File: src/rtl/iq_pkg.sv
// iq_pkg: shared definitions for the instruction prefetch queue.
// Provides the default word/opcode/depth sizes, the opcode encoding of the
// 8-bit ISA, and a helper that splits a default-width word into its fields.
// Optional build macro used by the queue: IQ_BYPASS_EN (empty-queue bypass).
package iq_pkg;

  localparam int IQ_IW    = 8;
  localparam int IQ_OPC_W = 4;
  localparam int IQ_DEPTH = 4;

  // Opcode encoding of the 8-bit ISA (upper nibble of each word)
  typedef enum logic [IQ_OPC_W-1:0] {
    OP_NOP  = 4'h0,
    OP_LDA  = 4'h1,
    OP_STA  = 4'h2,
    OP_ADD  = 4'h3,
    OP_SUB  = 4'h4,
    OP_AND  = 4'h5,
    OP_OR   = 4'h6,
    OP_XOR  = 4'h7,
    OP_JMP  = 4'h8,
    OP_JZ   = 4'h9,
    OP_JC   = 4'hA,
    OP_CALL = 4'hB,
    OP_RET  = 4'hC,
    OP_IN   = 4'hD,
    OP_OUT  = 4'hE,
    OP_HLT  = 4'hF
  } iq_opcode_e;

  typedef struct packed {
    logic [IQ_OPC_W-1:0]       opcode;
    logic [IQ_IW-IQ_OPC_W-1:0] operand;
  } iq_fields_t;

  // Opcode occupies the upper bits, so a packed cast is the field split
  function automatic iq_fields_t iq_split(input logic [IQ_IW-1:0] word);
    return iq_fields_t'(word);
  endfunction

endpackage

File: src/rtl/iq_ptr_ctrl.sv
// iq_ptr_ctrl: pointer/count bookkeeping and push/pop/flush arbitration for
// the instruction queue.
// Ports:
//   iq_clk, iq_rst     clock, synchronous active-high reset
//   wr_en, rd_en       push / consume requests
//   flush              discard all queued entries
//   push_acc, pop_acc  accepted push / pop this cycle
//   byp_take           word bypassed straight to the consumer (IQ_BYPASS_EN only)
//   rd_ptr, wr_ptr     circular read / write pointers
//   count              entries held
// Build macro: IQ_BYPASS_EN enables the empty-queue bypass arbitration.
module iq_ptr_ctrl
  import iq_pkg::*;
#(
  parameter int DEPTH = IQ_DEPTH,
  localparam int PTR_W = $clog2(DEPTH),
  localparam int CNT_W = $clog2(DEPTH + 1)
) (
  input  logic             iq_clk,
  input  logic             iq_rst,
  input  logic             wr_en,
  input  logic             rd_en,
  input  logic             flush,
  output logic             push_acc,
  output logic             pop_acc,
  output logic             byp_take,
  output logic [PTR_W-1:0] rd_ptr,
  output logic [PTR_W-1:0] wr_ptr,
  output logic [CNT_W-1:0] count
);

  logic not_empty;
  logic is_full;

  assign not_empty = (count != '0);
  assign is_full   = (count == CNT_W'(DEPTH));

  // Acceptance decisions. Flush wins over push and pop. A bypassed word is
  // consumed without ever being stored, so it must not count as a push.
  always_comb begin
`ifdef IQ_BYPASS_EN
    byp_take = !not_empty && wr_en && rd_en && !flush;
`else
    byp_take = 1'b0;
`endif
    pop_acc  = rd_en && not_empty && !flush;
    push_acc = wr_en && !flush && !byp_take && (!is_full || pop_acc);
  end

  // Pointer and count registers; DEPTH is a power of two so pointers wrap
  // naturally on overflow.
  always_ff @(posedge iq_clk) begin
    if (iq_rst || flush) begin
      rd_ptr <= '0;
      wr_ptr <= '0;
      count  <= '0;
    end else begin
      if (push_acc) wr_ptr <= wr_ptr + 1'b1;
      if (pop_acc)  rd_ptr <= rd_ptr + 1'b1;
      case ({push_acc, pop_acc})
        2'b10:   count <= count + 1'b1;
        2'b01:   count <= count - 1'b1;
        default: count <= count;
      endcase
    end
  end

endmodule

File: src/rtl/instr_queue.sv
// instr_queue: DEPTH-entry instruction prefetch queue feeding the decoder.
// Presents the head word split into opcode/operand fields and holds the last
// consumed word when empty. Supports a single-cycle flush for taken branches.
// Ports:
//   iq_clk, iq_rst   clock, synchronous active-high reset
//   iq_in, iq_wr_en  fetched word and push request; iq_full when DEPTH held
//   iq_rd_en         decoder consumes the head
//   iq_flush         discard all queued entries
//   iq_out           head word, or last consumed word when empty
//   iq_opcode        iq_out[IW-1:IW-OPC_W]
//   iq_operand       iq_out[IW-OPC_W-1:0]
//   iq_valid         iq_out is an unconsumed instruction
//   iq_count         entries held
// Build macro: IQ_BYPASS_EN passes iq_in straight to iq_out when empty.
module instr_queue
  import iq_pkg::*;
#(
  parameter int IW    = IQ_IW,
  parameter int DEPTH = IQ_DEPTH,
  parameter int OPC_W = IQ_OPC_W,
  localparam int PTR_W = $clog2(DEPTH),
  localparam int CNT_W = $clog2(DEPTH + 1)
) (
  input  logic              iq_clk,
  input  logic              iq_rst,
  input  logic [IW-1:0]     iq_in,
  input  logic              iq_wr_en,
  output logic              iq_full,
  input  logic              iq_rd_en,
  input  logic              iq_flush,
  output logic [IW-1:0]     iq_out,
  output logic [OPC_W-1:0]  iq_opcode,
  output logic [IW-OPC_W-1:0] iq_operand,
  output logic              iq_valid,
  output logic [CNT_W-1:0]  iq_count
);

  logic [IW-1:0]    mem [DEPTH];
  logic [IW-1:0]    hold;
  logic             push_acc;
  logic             pop_acc;
  logic             byp_take;
  logic [PTR_W-1:0] rd_ptr;
  logic [PTR_W-1:0] wr_ptr;
  logic [CNT_W-1:0] count;

  iq_ptr_ctrl #(.DEPTH(DEPTH)) u_ptr_ctrl (
    .iq_clk   (iq_clk),
    .iq_rst   (iq_rst),
    .wr_en    (iq_wr_en),
    .rd_en    (iq_rd_en),
    .flush    (iq_flush),
    .push_acc (push_acc),
    .pop_acc  (pop_acc),
    .byp_take (byp_take),
    .rd_ptr   (rd_ptr),
    .wr_ptr   (wr_ptr),
    .count    (count)
  );

  // Storage and hold register. Everything is cleared on reset so the output
  // is never X. Hold captures whatever the decoder just consumed, either the
  // stored head or a bypassed word.
  always_ff @(posedge iq_clk) begin
    if (iq_rst) begin
      hold <= '0;
      for (int i = 0; i < DEPTH; i++) mem[i] <= '0;
    end else begin
      if (push_acc) mem[wr_ptr] <= iq_in;
      if (byp_take)     hold <= iq_in;
      else if (pop_acc) hold <= mem[rd_ptr];
    end
  end

  // Output selection: head when non-empty, otherwise the held word. With the
  // bypass build, an incoming word on an empty queue is shown immediately.
  always_comb begin
    iq_valid = (count != '0);
    iq_out   = iq_valid ? mem[rd_ptr] : hold;
`ifdef IQ_BYPASS_EN
    if ((count == '0) && iq_wr_en && !iq_flush) begin
      iq_valid = 1'b1;
      iq_out   = iq_in;
    end
`endif
  end

  assign iq_full    = (count == CNT_W'(DEPTH));
  assign iq_count   = count;
  assign iq_opcode  = iq_out[IW-1:IW-OPC_W];
  assign iq_operand = iq_out[IW-OPC_W-1:0];

endmodule

File: config.mk
export PLATFORM = ihp-sg13g2
export DESIGN_NAME = instr_queue
export DESIGN_NICKNAME = d
export VERILOG_FILES = /design/src/rtl/iq_pkg.sv /design/src/rtl/iq_ptr_ctrl.sv /design/src/rtl/instr_queue.sv
export SDC_FILE = /design/constraint.sdc
export NUM_CORES = 1
export LEC_CHECK = 0
export BUFFER_PORTS_ARGS = -buffer_cell sg13g2_buf_4
export CAP_MARGIN = 20
export CORE_MARGIN = 20
export CORE_UTILIZATION = 58
export CTS_CLUSTER_DIAMETER = 80
export CTS_CLUSTER_SIZE = 4
export DETAILED_ROUTE_END_ITERATION = 10
export HOLD_SLACK_MARGIN = 0.08
export PLACE_DENSITY = 0.82
export SYNTH_ARGS = -nofsm -noshare
export SYNTH_HDL_FRONTEND = slang
export SYNTH_SLANG_ARGS = --single-unit
File: constraint.sdc
create_clock -name iq_clk -period 1.35 [get_ports iq_clk]
set_input_delay 0.3375 -clock iq_clk [delete_from_list [all_inputs] [get_ports iq_clk]]
set_output_delay 0.3375 -clock iq_clk [all_outputs]
set_load 0.01 [all_outputs]
# After elaboration in Yosys (flattened, before gate mapping)
# Memory sizes are Yosys's and may differ from the RTL's. A register that Yosys moved wholly into a read port is not among the register bits.
# Cells that the tools add are included.
[totals]
elab_cells = 35
ram_bits = 32
out_inout_bits = 21
reg_bits = 15
inputBits = 13
n_memories = 1
[mem_list]
columns = ["name", "depth", "word_bits", "rd", "rd_ports_with_merged_regs", "wr", "line_no", "text"]
rows = [
  ["mem", 4, 8, 1, 1, 4, "instr_queue.sv:38", "logic [IW-1:0] mem [DEPTH];"],
]
[classes]
n_reduce_logical = 11
n_addsub = 4
eq_ne = 3
muxes = 12
[op_table]
columns = ["cell", "n"]
rows = [
  ["2-to-1 mux 8 bit", 2],
  ["OR reduction 8 bit", 1],
  ["2-to-1 mux 1 bit", 6],
  ["2-to-1 mux 2 bit", 3],
  ["one-hot mux 3 bit (2 select lines)", 1],
  ["adder 2 x 1 -> 2 bit, second input constant", 2],
  ["logical AND 1 bit", 4],
  ["adder 3 x 1 -> 3 bit, second input constant", 1],
  ["equality test 3 bit, second input constant", 1],
  ["nonzero test 3 bit", 1],
  ["subtractor 3 x 1 -> 3 bit, second input constant", 1],
  ["equality test 2 x 1 -> 1 bit, second input constant", 1],
  ["equality test 2 bit, second input constant", 1],
  ["logical NOT 1 bit", 2],
  ["logical OR 1 bit", 2],
  ["nonzero test 2 bit", 1],
]

# Longest topological paths before layout
# Gate-level depths: netlist (run 1).
[depth]
depth_word = 10
ltp_mapped = 6
ltp_nobuf = 4

# By module
# From an unflattened synthesis (run 1), not the netlist that was laid out.
[hier_totals]
cells_unflattened = 253
area_unflattened_um2 = 4726.5
[by_module_without_submodules]
columns = ["mod", "area_each_um2", "cells_each", "n_inst", "seq_area_each_um2"]
rows = [
  ["instr_queue", 3850.2, 194, 1, 1959.6],
  ["iq_ptr_ctrl", 876.3, 59, 1, 342.9],
]

# Least setup slack after synthesis (run 1)
# OpenSTA, ideal clock, no wires.
[synth_path]
path_type = "register -> output"
from = "reg with a tool-made name"
to = "out iq_out[0]"
arrival_ps = 840
path_slack_ps = 172
path_buffers = 2
path_stages_with_launch = 5
t_required_ps = 1013
cell_sequence = "dfrbpq_1 > buf_2 > mux4_1 > mux2_1 > buf_1"
[synth_rtl]
columns = ["element", "line_no", "text"]
rows = [
  ["end, declared", "instr_queue.sv:31", "output logic [IW-1:0] iq_out,"],
]

==> results.ini, run 1 <==
[setup_path]
crit_required_ns = 1.01
cp.arrival_ns = 1.02
worstPathMaxFanout = 8
critPathCaptureType = output port
cp_cell_sequence = buf_16, mux4_1, mux2_1, buf_4
slowest_stage = mux4_1
critPathTopFamily = multiplexers
setup.worst_path.class = reg2out
crit_buf_inv = 2
startpoint_type = flop
max_stage_delay_ns = 0.25

[hold_path]
worstHoldPathType = reg2reg

[grt]
grt_overflow = 0
track_usage_pct = 6.36
antenna_found_initial = 0
grt_pass1_wl_um = 11900
first_global_vias = 1876
grt_max_degree = 9

[cts]
postCtsHoldBufs = 0
clockRootBuffer = buf_4
cts_tree = built
clock_sinks = 49
h-tree-depth = 3
cts_buffers = 9
clockBufferDepth = 2
clkTransAtPathRegs_ns = 0.04
insertion_delay_ns = 0.23

[detailed_routing]
viasPerCell = 5.22
metal4_length_um = 155
firstDrtPassIters = 5
wl_metal2_um = 4130
drtIter0Drc = 75
wl_metal3_um = 3110
antenna_left = 0
wire_per_inst_um = 22.2
drt-total-wl_um = 7400
vias = 1737
drc = 0

[power]
p_leak_nw = 162
finalPower_mw = 2.73
p_per_area_nw_per_um2 = 478
ir_worst_vdd_mv = 5.44

[final_layout]
num_antenna_cells = 0
multi_input_area_um2 = 2010
syn2layout_area_growth_pct = 21.8
drive_above_1_share_pct = 15.9
n_fill_cell = 351
regArea_um2 = 2410
num-nets-final = 341
fin_util_pct = 73.5

[sta]
fin_crit_ns = 1.35
tightest_slew_ns = 0.227
fanout_violations = 0
slew-limit-headroom_pct = 91.0
fmax_mhz = 739
skew_ns = 0.00383
final-max-slew-violation-count = 0
rsz0062_at_grt = true
fin_ws_ns = -0.00305
hold_viol = 0
setup_viol = 4
post-route-period-util_pct = 100

[yosys]
ys_seq_area_share_pct = 51.3
synthCells = 231
ys_types = 30
avgSynthCellArea_um2 = 20.3
netlist_area_um2 = 4680
synth_ff_type = dfrbpq_1
synth-seq-cells = 49
synth_warnings = 1

[placed_design]
numPortBuffers = 33
hpwl_um = 5780
gp_congestion = 0.509

[run]
maxCapViolations = 0

[floorplanning]
core_um2 = 7760
design.die.area_um2 = 16900
num_rows = 23
tap_cells = 0
die-width_um = 130
io_pins = 34
start_util_pct = 60.3
die_h_um = 130

[outcome]
violations = setup timing
outcome = complete, but fails checks

## state kept, by name, summed over array words and instances, names as in the netlist, named ones only
| register | cells |
|---|---|
| hold | 8 |
| mem | 32 |
| u_ptr_ctrl.count | 3 |
| u_ptr_ctrl.rd_ptr | 2 |
| u_ptr_ctrl.wr_ptr | 2 |
## per-layer routing
layer / track usage, % / vias to the layer above / part of all wire (%)
Metal4: 0 / 0 / 2.1
Metal3: 9.53 / 17 / 42
Metal5: 0 / - / 0
Metal2: 16.9 / 744 / 56
Metal1: - / 976 / -
## power breakdown
group	internal, mW	switching (mW)	total [mW]
clock	0.261	0.320	0.581
combinational	0.0817	0.0783	0.160
sequential	1.98	0.00608	1.98
## synth_stat cells (2+ instances only)
cell type  count  share of area, %
xnor2_1        2              0.62
nor2b_1       44               8.5
nand2b_1       4              0.77
nand2_1       18               2.8
buf_8          2               1.0
mux2_1        40                15
inv_1          3              0.35
nand3_1        7               1.4
a21oi_1       11               2.1
buf_4          5               1.5
nor2_1         6              0.93
mux4_1         8               6.5
dfrbpq_1      49                51
a21o_1         2              0.54
or2_1          2              0.39
buf_2          2              0.39
buf_1         13               2.0
## path summary, 6_finish.rpt
| path | start | endpoint | slack, ns | cells after the start |
|---|---|---|---|---|
| min | hold[6] | hold[6] | 0.30 | 2 |
| min reg2reg | hold[6] | hold[6] | 0.30 | 2 |
| max | flop | iq_out[3] | -0.003 | 4 |
| max reg2reg | u_ptr_ctrl.count[1] | mem[3][7] | 0.20 | 5 |
## cell type report
class / count / share of cell area, %
Tie cell: 49 / 6.24
Clock inverter: 7 / 0.668
Timing Repair Buffer: 61 / 13.0
Inverter: 3 / 0.286
Multi-Input combinational cell: 155 / 35.3
Sequential cell: 49 / 42.2
Clock buffer: 9 / 2.29
## tightest hold or removal path, cell delays in order (launching register included)
cell,delay [ns]
dfrbpq_1,0.18
nand2_1,0.03
a21oi_1,0.05
## cells by family (layout without fill, tap and decap cells)
family | Yosys count | after routing | synth area share [%]
compound gates | 16 | 16 | 3.49
other cells | 1 | 49 | 0.155
buf+inv | 26 | 80 | 5.62
flops | 49 | 49 | 51.3
mux | 48 | 48 | 22.0
simple gates | 88 | 88 | 16.5
xor+xnor | 3 | 3 | 0.930
## layout by cell type (no fill, tap or decap)
| cell | netlist | final |
|---|---|---|
| nand2b_1 | 4 | 4 |
| buf_4 | 5 | 42 |
| dfrbpq_1 | 49 | 45 |
| inv_1 | 3 | 10 |
| nand4_1 | 1 | 1 |
| buf_16 | 0 | 1 |
| a21oi_2 | 1 | 1 |
| and2_1 | 1 | 1 |
| buf_8 | 2 | 1 |
| or2_1 | 2 | 2 |
| buf_1 | 13 | 23 |
| a21oi_1 | 11 | 11 |
| a221oi_1 | 1 | 1 |
| dfrbpq_2 | 0 | 4 |
| buf_2 | 2 | 3 |
| nor2_1 | 6 | 6 |
| and3_1 | 1 | 1 |
| tiehi | 1 | 49 |
| xnor2_1 | 2 | 2 |
| nand2_1 | 18 | 18 |
| o21ai_1 | 1 | 1 |
| mux4_1 | 8 | 8 |
| or4_1 | 1 | 1 |
| a21o_1 | 2 | 2 |
| mux2_1 | 40 | 40 |
| or2_2 | 1 | 1 |
| xor2_1 | 1 | 1 |
| or3_1 | 1 | 1 |
| nand3_1 | 7 | 7 |
| nor2b_1 | 44 | 44 |
| nand3b_1 | 1 | 1 |
## repair_timing
action	in CTS	in global routing
hold endpoints to repair	0	0
pin swaps	0	1
setup buffers	3	4
gates resized for setup	4	3
endpoints found under the setup margin	16	16
## per-stage QoR
step                      instance area (µm²)  hold slack, ns  setup TNS, ns  worst slack [ns]  instances
after floorplan                          5030           0.277              0             0.172        279
after global placement                   5440           0.283              0             0.131        310
after detailed placement                 5440           0.289              0             0.112        310
after CTS                                5640           0.302         -0.596           -0.0724        329
after global routing                     5700           0.323          -1.06            -0.106        333
final                                    5700           0.300       -0.00811          -0.00305        333
Note: power is estimated with default switching activity, not from simulation.
==> run 2, diff against run 1 <==
--- a/config.mk
+++ b/config.mk
@@ -5,15 +5,16 @@
 export SDC_FILE = /design/constraint.sdc
 export NUM_CORES = 1
 export LEC_CHECK = 0
+export ABC_AREA = 1
 export BUFFER_PORTS_ARGS = -buffer_cell sg13g2_buf_4
 export CAP_MARGIN = 20
 export CORE_MARGIN = 20
-export CORE_UTILIZATION = 58
+export CORE_UTILIZATION = 57
 export CTS_CLUSTER_DIAMETER = 80
 export CTS_CLUSTER_SIZE = 4
 export DETAILED_ROUTE_END_ITERATION = 10
 export HOLD_SLACK_MARGIN = 0.08
-export PLACE_DENSITY = 0.82
+export PLACE_DENSITY = 0.81
 export SYNTH_ARGS = -nofsm -noshare
 export SYNTH_HDL_FRONTEND = slang
 export SYNTH_SLANG_ARGS = --single-unit
==> run 2 against run 1 <==
The flow still finishes with violations (setup timing). Cell count increased by 27%. Synthesized cell count is 27% higher. Count of clock-buffer cells in the layout did not move. Critical path depth increased by 11. Non-clock buffer count up 23. Flip-flop and latch count unchanged. Wire length up 27%. Worst hold slack worse by 0.0065 ns. Register-to-register slack worse by 0.30 ns. Die area shrank 3.2%. Maximum frequency fell by 6.6%. Largest cell class unchanged.
==> results.ini, run 2 <==
[yosys]
synth-seq-cells = 49
synth_top_area_share_pct = 54.7
netlist_top_cells_count = o21ai_1 (58), nand2_1 (52), dfrbpq_1 (49)
synthMuxAreaShare_pct = 0
synth.area.top_cells = dfrbpq_1 (55%), o21ai_1 (12%), nand2_1 (8.6%)
yosys.area.top_type = dfrbpq_1
synth_comb_area_leader = compound AO/OA/AOI/OAI gates
synthXorXnorAreaFrac_pct = 0
synth.most_common_cell = o21ai_1
ys_seq_area_share_pct = 54.7
avgSynthCellArea_um2 = 15.0
yosys.area_share.simple_pct = 16.7
synth_warnings = 1
ys_types = 21
synth_compound_area_share_pct = 21.1
synthCells = 293
netlist_area_um2 = 4390
synth_ff_type = dfrbpq_1

[grt]
antenna_found_initial = 0
grt_overflow = 0
track_usage_pct = 7.90
first_global_vias = 2253
grt_pass1_wl_um = 14100
grt_max_degree = 9

[sta]
setup_viol = 15
post-route-period-util_pct = 107
fanout_violations = 0
final-max-slew-violation-count = 0
fin_tns_setup_ns = -0.628
hold_viol = 0
fin_ws_ns = -0.0985
fmax_mhz = 690
fin_crit_ns = 1.45
skew_ns = 0.00832
slew-limit-headroom_pct = 91.7
hold_ws_ns = 0.293
rsz0062_at_grt = true
tightest_slew_ns = 0.207

[setup_path]
critical_path.most_common_cell = buf_1
cp_cell_sequence = buf_8, a21oi_2, o21ai_1, nand2_2, buf_1, buf_1, buf_1, buf_2, buf_1, buf_1, buf_1, buf_1, buf_1, buf_2, a21oi_2
max_stage_delay_ns = 0.25
critPathCaptureType = flop
startpoint_type = flop
critPathTopFamily = buffers and inverters
crit_required_ns = 1.46
cp.arrival_ns = 1.56
worstPathMaxFanout = 7
slowest_stage = dfrbpq_2
crit_buf_inv = 11
setup.worst_path.class = reg2reg

[final_layout]
layout_commonest_cell = o21ai_1
syn2layout_area_growth_pct = 34.4
reg.largest.list = mem x32, hold x8, u_ptr_ctrl.count x3
drive_above_1_share_pct = 23.8
regMostFlops = mem
layout_common_cells = o21ai_1 (58), tiehi (49), dfrbpq_1 (46)
num-nets-final = 432
num_antenna_cells = 0
design_area_um2 = 5900
largest_register_ff_count = 32
n_fill_cell = 290
fin_util_pct = 81.2

[detailed_routing]
drc = 0
vias = 2266
drtIter0Drc = 173
drt-total-wl_um = 9390
antenna_left = 0
firstDrtPassIters = 4
viasPerCell = 5.34
wire_per_inst_um = 22.2

[floorplanning]
tap_cells = 0
io_pins = 34
die-width_um = 128
start_util_pct = 60.4
die_h_um = 128
core_um2 = 7260
design.die.area_um2 = 16300
num_rows = 22

[placed_design]
hpwl_um = 6720
placed_area_um2 = 5280
numPortBuffers = 33
pre_cts_ws_ns = 0.00180
gp_congestion = 0.494

[run]
maxCapViolations = 0

[cts]
clkTransAtPathRegs_ns = 0.05
clockRootBuffer = buf_4
insertion_delay_ns = 0.23
postCtsHoldBufs = 0
cts_tree = built
clockBufferDepth = 2
h-tree-depth = 3
clock_sinks = 49
cts_buffers = 9

[outcome]
violations = setup timing
outcome = complete, but fails checks

[power]
p_leak_nw = 129
ir_worst_vdd_mv = 6.69
p_per_area_nw_per_um2 = 491

[hold_path]
worstHoldPathType = reg2reg

[run 2: worst paths after layout]
check                 start   endpoint  slack, ns  depth (start not counted)
setup / recovery       flop    hold[4]       -0.1                         15
hold / removal    mem[1][0]  mem[1][0]       0.29                          2
setup reg to reg       flop    hold[4]       -0.1                         15
hold reg to reg   mem[1][0]  mem[1][0]       0.29                          2
[run 2: cells by family after synthesis]
family / after synthesis
AO/OA/AOI/OAI: 100
AND/OR/NAND/NOR: 90
buffers and inverters: 53
flip-flops: 49
other: 1
[run 2: routing by layer]
layer,vias to the layer above,routed length [µm],global-route usage [%]
Metal1,1199,-,-
Metal2,990,5270,21.8
Metal3,75,3500,10.8
Metal4,2,614,0.499
Metal5,-,16,0
[run 2: metrics by stage]
step / std cells / power [mW]
4_1_cts: 420 / 2.87
6_report: 424 / 2.89
5_1_grt: 424 / 2.98
2_1_floorplan: 341 / 2.14
3_3_place_gp: 379 / 2.25
3_5_place_dp: 379 / 2.26
[run 2: worst register-to-register path, stage by stage (launching register included)]
cell,delay (ns)
dfrbpq_2,0.25
buf_8,0.11
a21oi_2,0.05
o21ai_1,0.06
nand2_2,0.08
buf_1,0.08
buf_1,0.08
buf_1,0.08
buf_2,0.08
buf_1,0.06
buf_1,0.07
buf_1,0.06
buf_1,0.06
buf_1,0.07
buf_2,0.08
a21oi_2,0.06
[run 2: cell type report]
| type | count | area [µm²] | area share, % |
|---|---|---|---|
| Tie cell | 49 | 356 | 6.03 |
| Clock buffer | 9 | 131 | 2.22 |
| Sequential cell | 49 | 2410 | 40.8 |
| Multi-Input combinational cell | 190 | 1770 | 29.9 |
| Inverter | 36 | 201 | 3.42 |
| Timing Repair Buffer | 84 | 1000 | 17.0 |
| Clock inverter | 7 | 38.1 | 0.646 |
[run 2: power breakdown]
part / internal [mW] / switching [mW] / total, mW
Sequential: 1.99 / 0.0118 / 2.00
Clock: 0.262 / 0.339 / 0.601
Combinational: 0.137 / 0.154 / 0.291
[run 2: repair_timing]
| action | in CTS | in global routing |
|---|---|---|
| pin swaps | 8 | 10 |
| setup buffers | 25 | 6 |
| gates resized for setup | 28 | 14 |
| setup endpoints to repair | 16 | 33 |
==> run 3, diff against run 2 <==
--- a/config.mk
+++ b/config.mk
@@ -15,6 +15,7 @@
 export DETAILED_ROUTE_END_ITERATION = 10
 export HOLD_SLACK_MARGIN = 0.08
 export PLACE_DENSITY = 0.81
+export RECOVER_POWER = 50
 export SYNTH_ARGS = -nofsm -noshare
 export SYNTH_HDL_FRONTEND = slang
 export SYNTH_SLANG_ARGS = --single-unit
==> run 3 against run 2 <==
The flow still finishes with violations (setup timing). Flip-flop and latch count unchanged. Sequential power hardly changed. Combinational power is essentially flat. Largest power group unchanged.
==> results.ini, run 3 (synthesis gave the netlist of run 2 again) <==
[cts]
postCtsHoldBufs = 0
insertion_delay_ns = 0.23
cts_tree = built
clockBufferDepth = 2
clkTransAtPathRegs_ns = 0.05
clockRootBuffer = buf_4
h-tree-depth = 3
cts_buffers = 9
clock_sinks = 49

[outcome]
violations = setup timing
outcome = complete, but fails checks

[power]
switching_share_pct = 17.4
p_per_area_nw_per_um2 = 491
p_int_mw = 2.39
p_leak_nw = 129
pwr-share-comb_pct = 10.0
p_clk_share_pct = 20.7
ir_worst_vdd_mv = 6.70
power_frac_seq_pct = 69.2
finalPower_mw = 2.89
switchingPower_mw = 0.503

[sta]
post-route-period-util_pct = 107
slew-limit-headroom_pct = 88.4
hold_viol = 0
fin_ws_ns = -0.0969
setup_viol = 15
fin_crit_ns = 1.45
tightest_slew_ns = 0.292
final-max-slew-violation-count = 0
skew_ns = 0.00787
rsz0062_at_grt = true
fanout_violations = 0
fmax_mhz = 691

[setup_path]
max_stage_delay_ns = 0.26
setup.worst_path.class = reg2reg
critical_path.most_common_cell = buf_1
critPathCaptureType = flop
reg2regPathDepth = 15
startpoint_type = flop
slowest_stage = dfrbpq_2
cp_cell_sequence = buf_8, a21oi_2, o21ai_1, nand2_2, buf_1, buf_1, buf_1, buf_2, buf_1, buf_1, buf_1, buf_1, buf_1, buf_2, a21oi_2
critPathTopFamily = buffers and inverters
crit_buf_inv = 11
crit_cells = 15
cp.arrival_ns = 1.56
worstPathMaxFanout = 7
crit_required_ns = 1.46

[grt]
grt_pass1_wl_um = 14100
track_usage_pct = 7.90
grt_overflow = 0
grt_max_degree = 9
antenna_found_initial = 0
first_global_vias = 2253

[placed_design]
hpwl_um = 6720
placed_area_um2 = 5280
numPortBuffers = 33
post-place-cells = 379
pre_cts_ws_ns = 0.00180
gp_congestion = 0.494

[detailed_routing]
antenna_left = 0
wire_per_inst_um = 22.0
drtIter0Drc = 206
vias = 2274
drc = 0
wl_metal2_um = 5210
viasPerCell = 5.36
wl_metal3_um = 3460
firstDrtPassIters = 4
metal4_length_um = 657
drt-total-wl_um = 9350

[final_layout]
layout_common_cells = o21ai_1 (58), tiehi (49), dfrbpq_1 (48)
final_cells = 424
layout_commonest_cell = o21ai_1
num_antenna_cells = 0
drive_above_1_share_pct = 22.2
num-nets-final = 432
reg.largest.list = mem x32, hold x8, u_ptr_ctrl.count x3
largest_register_ff_count = 32
n_fill_cell = 294
design_area_um2 = 5880
fin_util_pct = 81.0
syn2layout_area_growth_pct = 34.1
regMostFlops = mem

[floorplanning]
io_pins = 34
core_um2 = 7260
start_util_pct = 60.4
die-width_um = 128
design.die.area_um2 = 16300
die_h_um = 128
tap_cells = 0
num_rows = 22

[run]
maxCapViolations = 0

[hold_path]
holdPathStages = 2
worstHoldPathType = reg2reg

[run 3: layout make-up]
| type | count | area (µm²) | area share [%] |
|---|---|---|---|
| clock inverters | 7 | 38.1 | 0.648 |
| repair buffers | 84 | 1000 | 17.0 |
| inverters | 36 | 198 | 3.36 |
| flip-flops and latches | 49 | 2400 | 40.8 |
| clock buffers | 9 | 131 | 2.22 |
| tie cells | 49 | 356 | 6.05 |
| multi-input cells | 190 | 1760 | 29.9 |
[run 3: worst register-to-register path, delay by kind of cell, from the launching register on]
family,cells,stage delay [ns]
buffers and inverters,11,0.83
AOI/OAI and AO/OA,3,0.17
and+or+nand+nor,1,0.08
DFF,1,0.26
[run 3: what timing repair did]
item / 4_1_cts / 5_1_grt
pin swaps: 8 / 10
setup buffers: 25 / 6
setup endpoints to repair: 16 / 33
gates resized for setup: 28 / 14
[run 3: worst paths after layout]
| check | from | to | slack (ns) |
|---|---|---|---|
| hold / removal | mem[1][0] | mem[1][0] | 0.29 |
| hold reg to reg | mem[1][0] | mem[1][0] | 0.29 |
| setup reg to reg | flop | hold[4] | -0.1 |
| setup / recovery | flop | hold[4] | -0.1 |
[run 3: metrics by stage]
stage | hold slack, ns | setup TNS [ns]
finish | 0.292 | -0.647
detailed placement | 0.284 | 0
floorplan | 0.266 | 0
global route | 0.282 | -3.94
CTS | 0.290 | -0.506
global placement | 0.276 | 0
[run 3: layer usage]
layer   global-route usage (%)  part of all wire, %
Metal5                       0                 0.17
Metal4                   0.499                  7.0
Metal3                    10.8                   37
Metal2                    21.8                   56
[run 3: power groups by stage]
stage	logic (mW)	clock network, mW	registers [mW]
floorplan	0.118	0	2.03
global placement	0.224	0	2.03
detailed placement	0.227	0	2.03
CTS	0.267	0.607	2.00
global route	0.314	0.661	2.00
finish	0.290	0.599	2.00
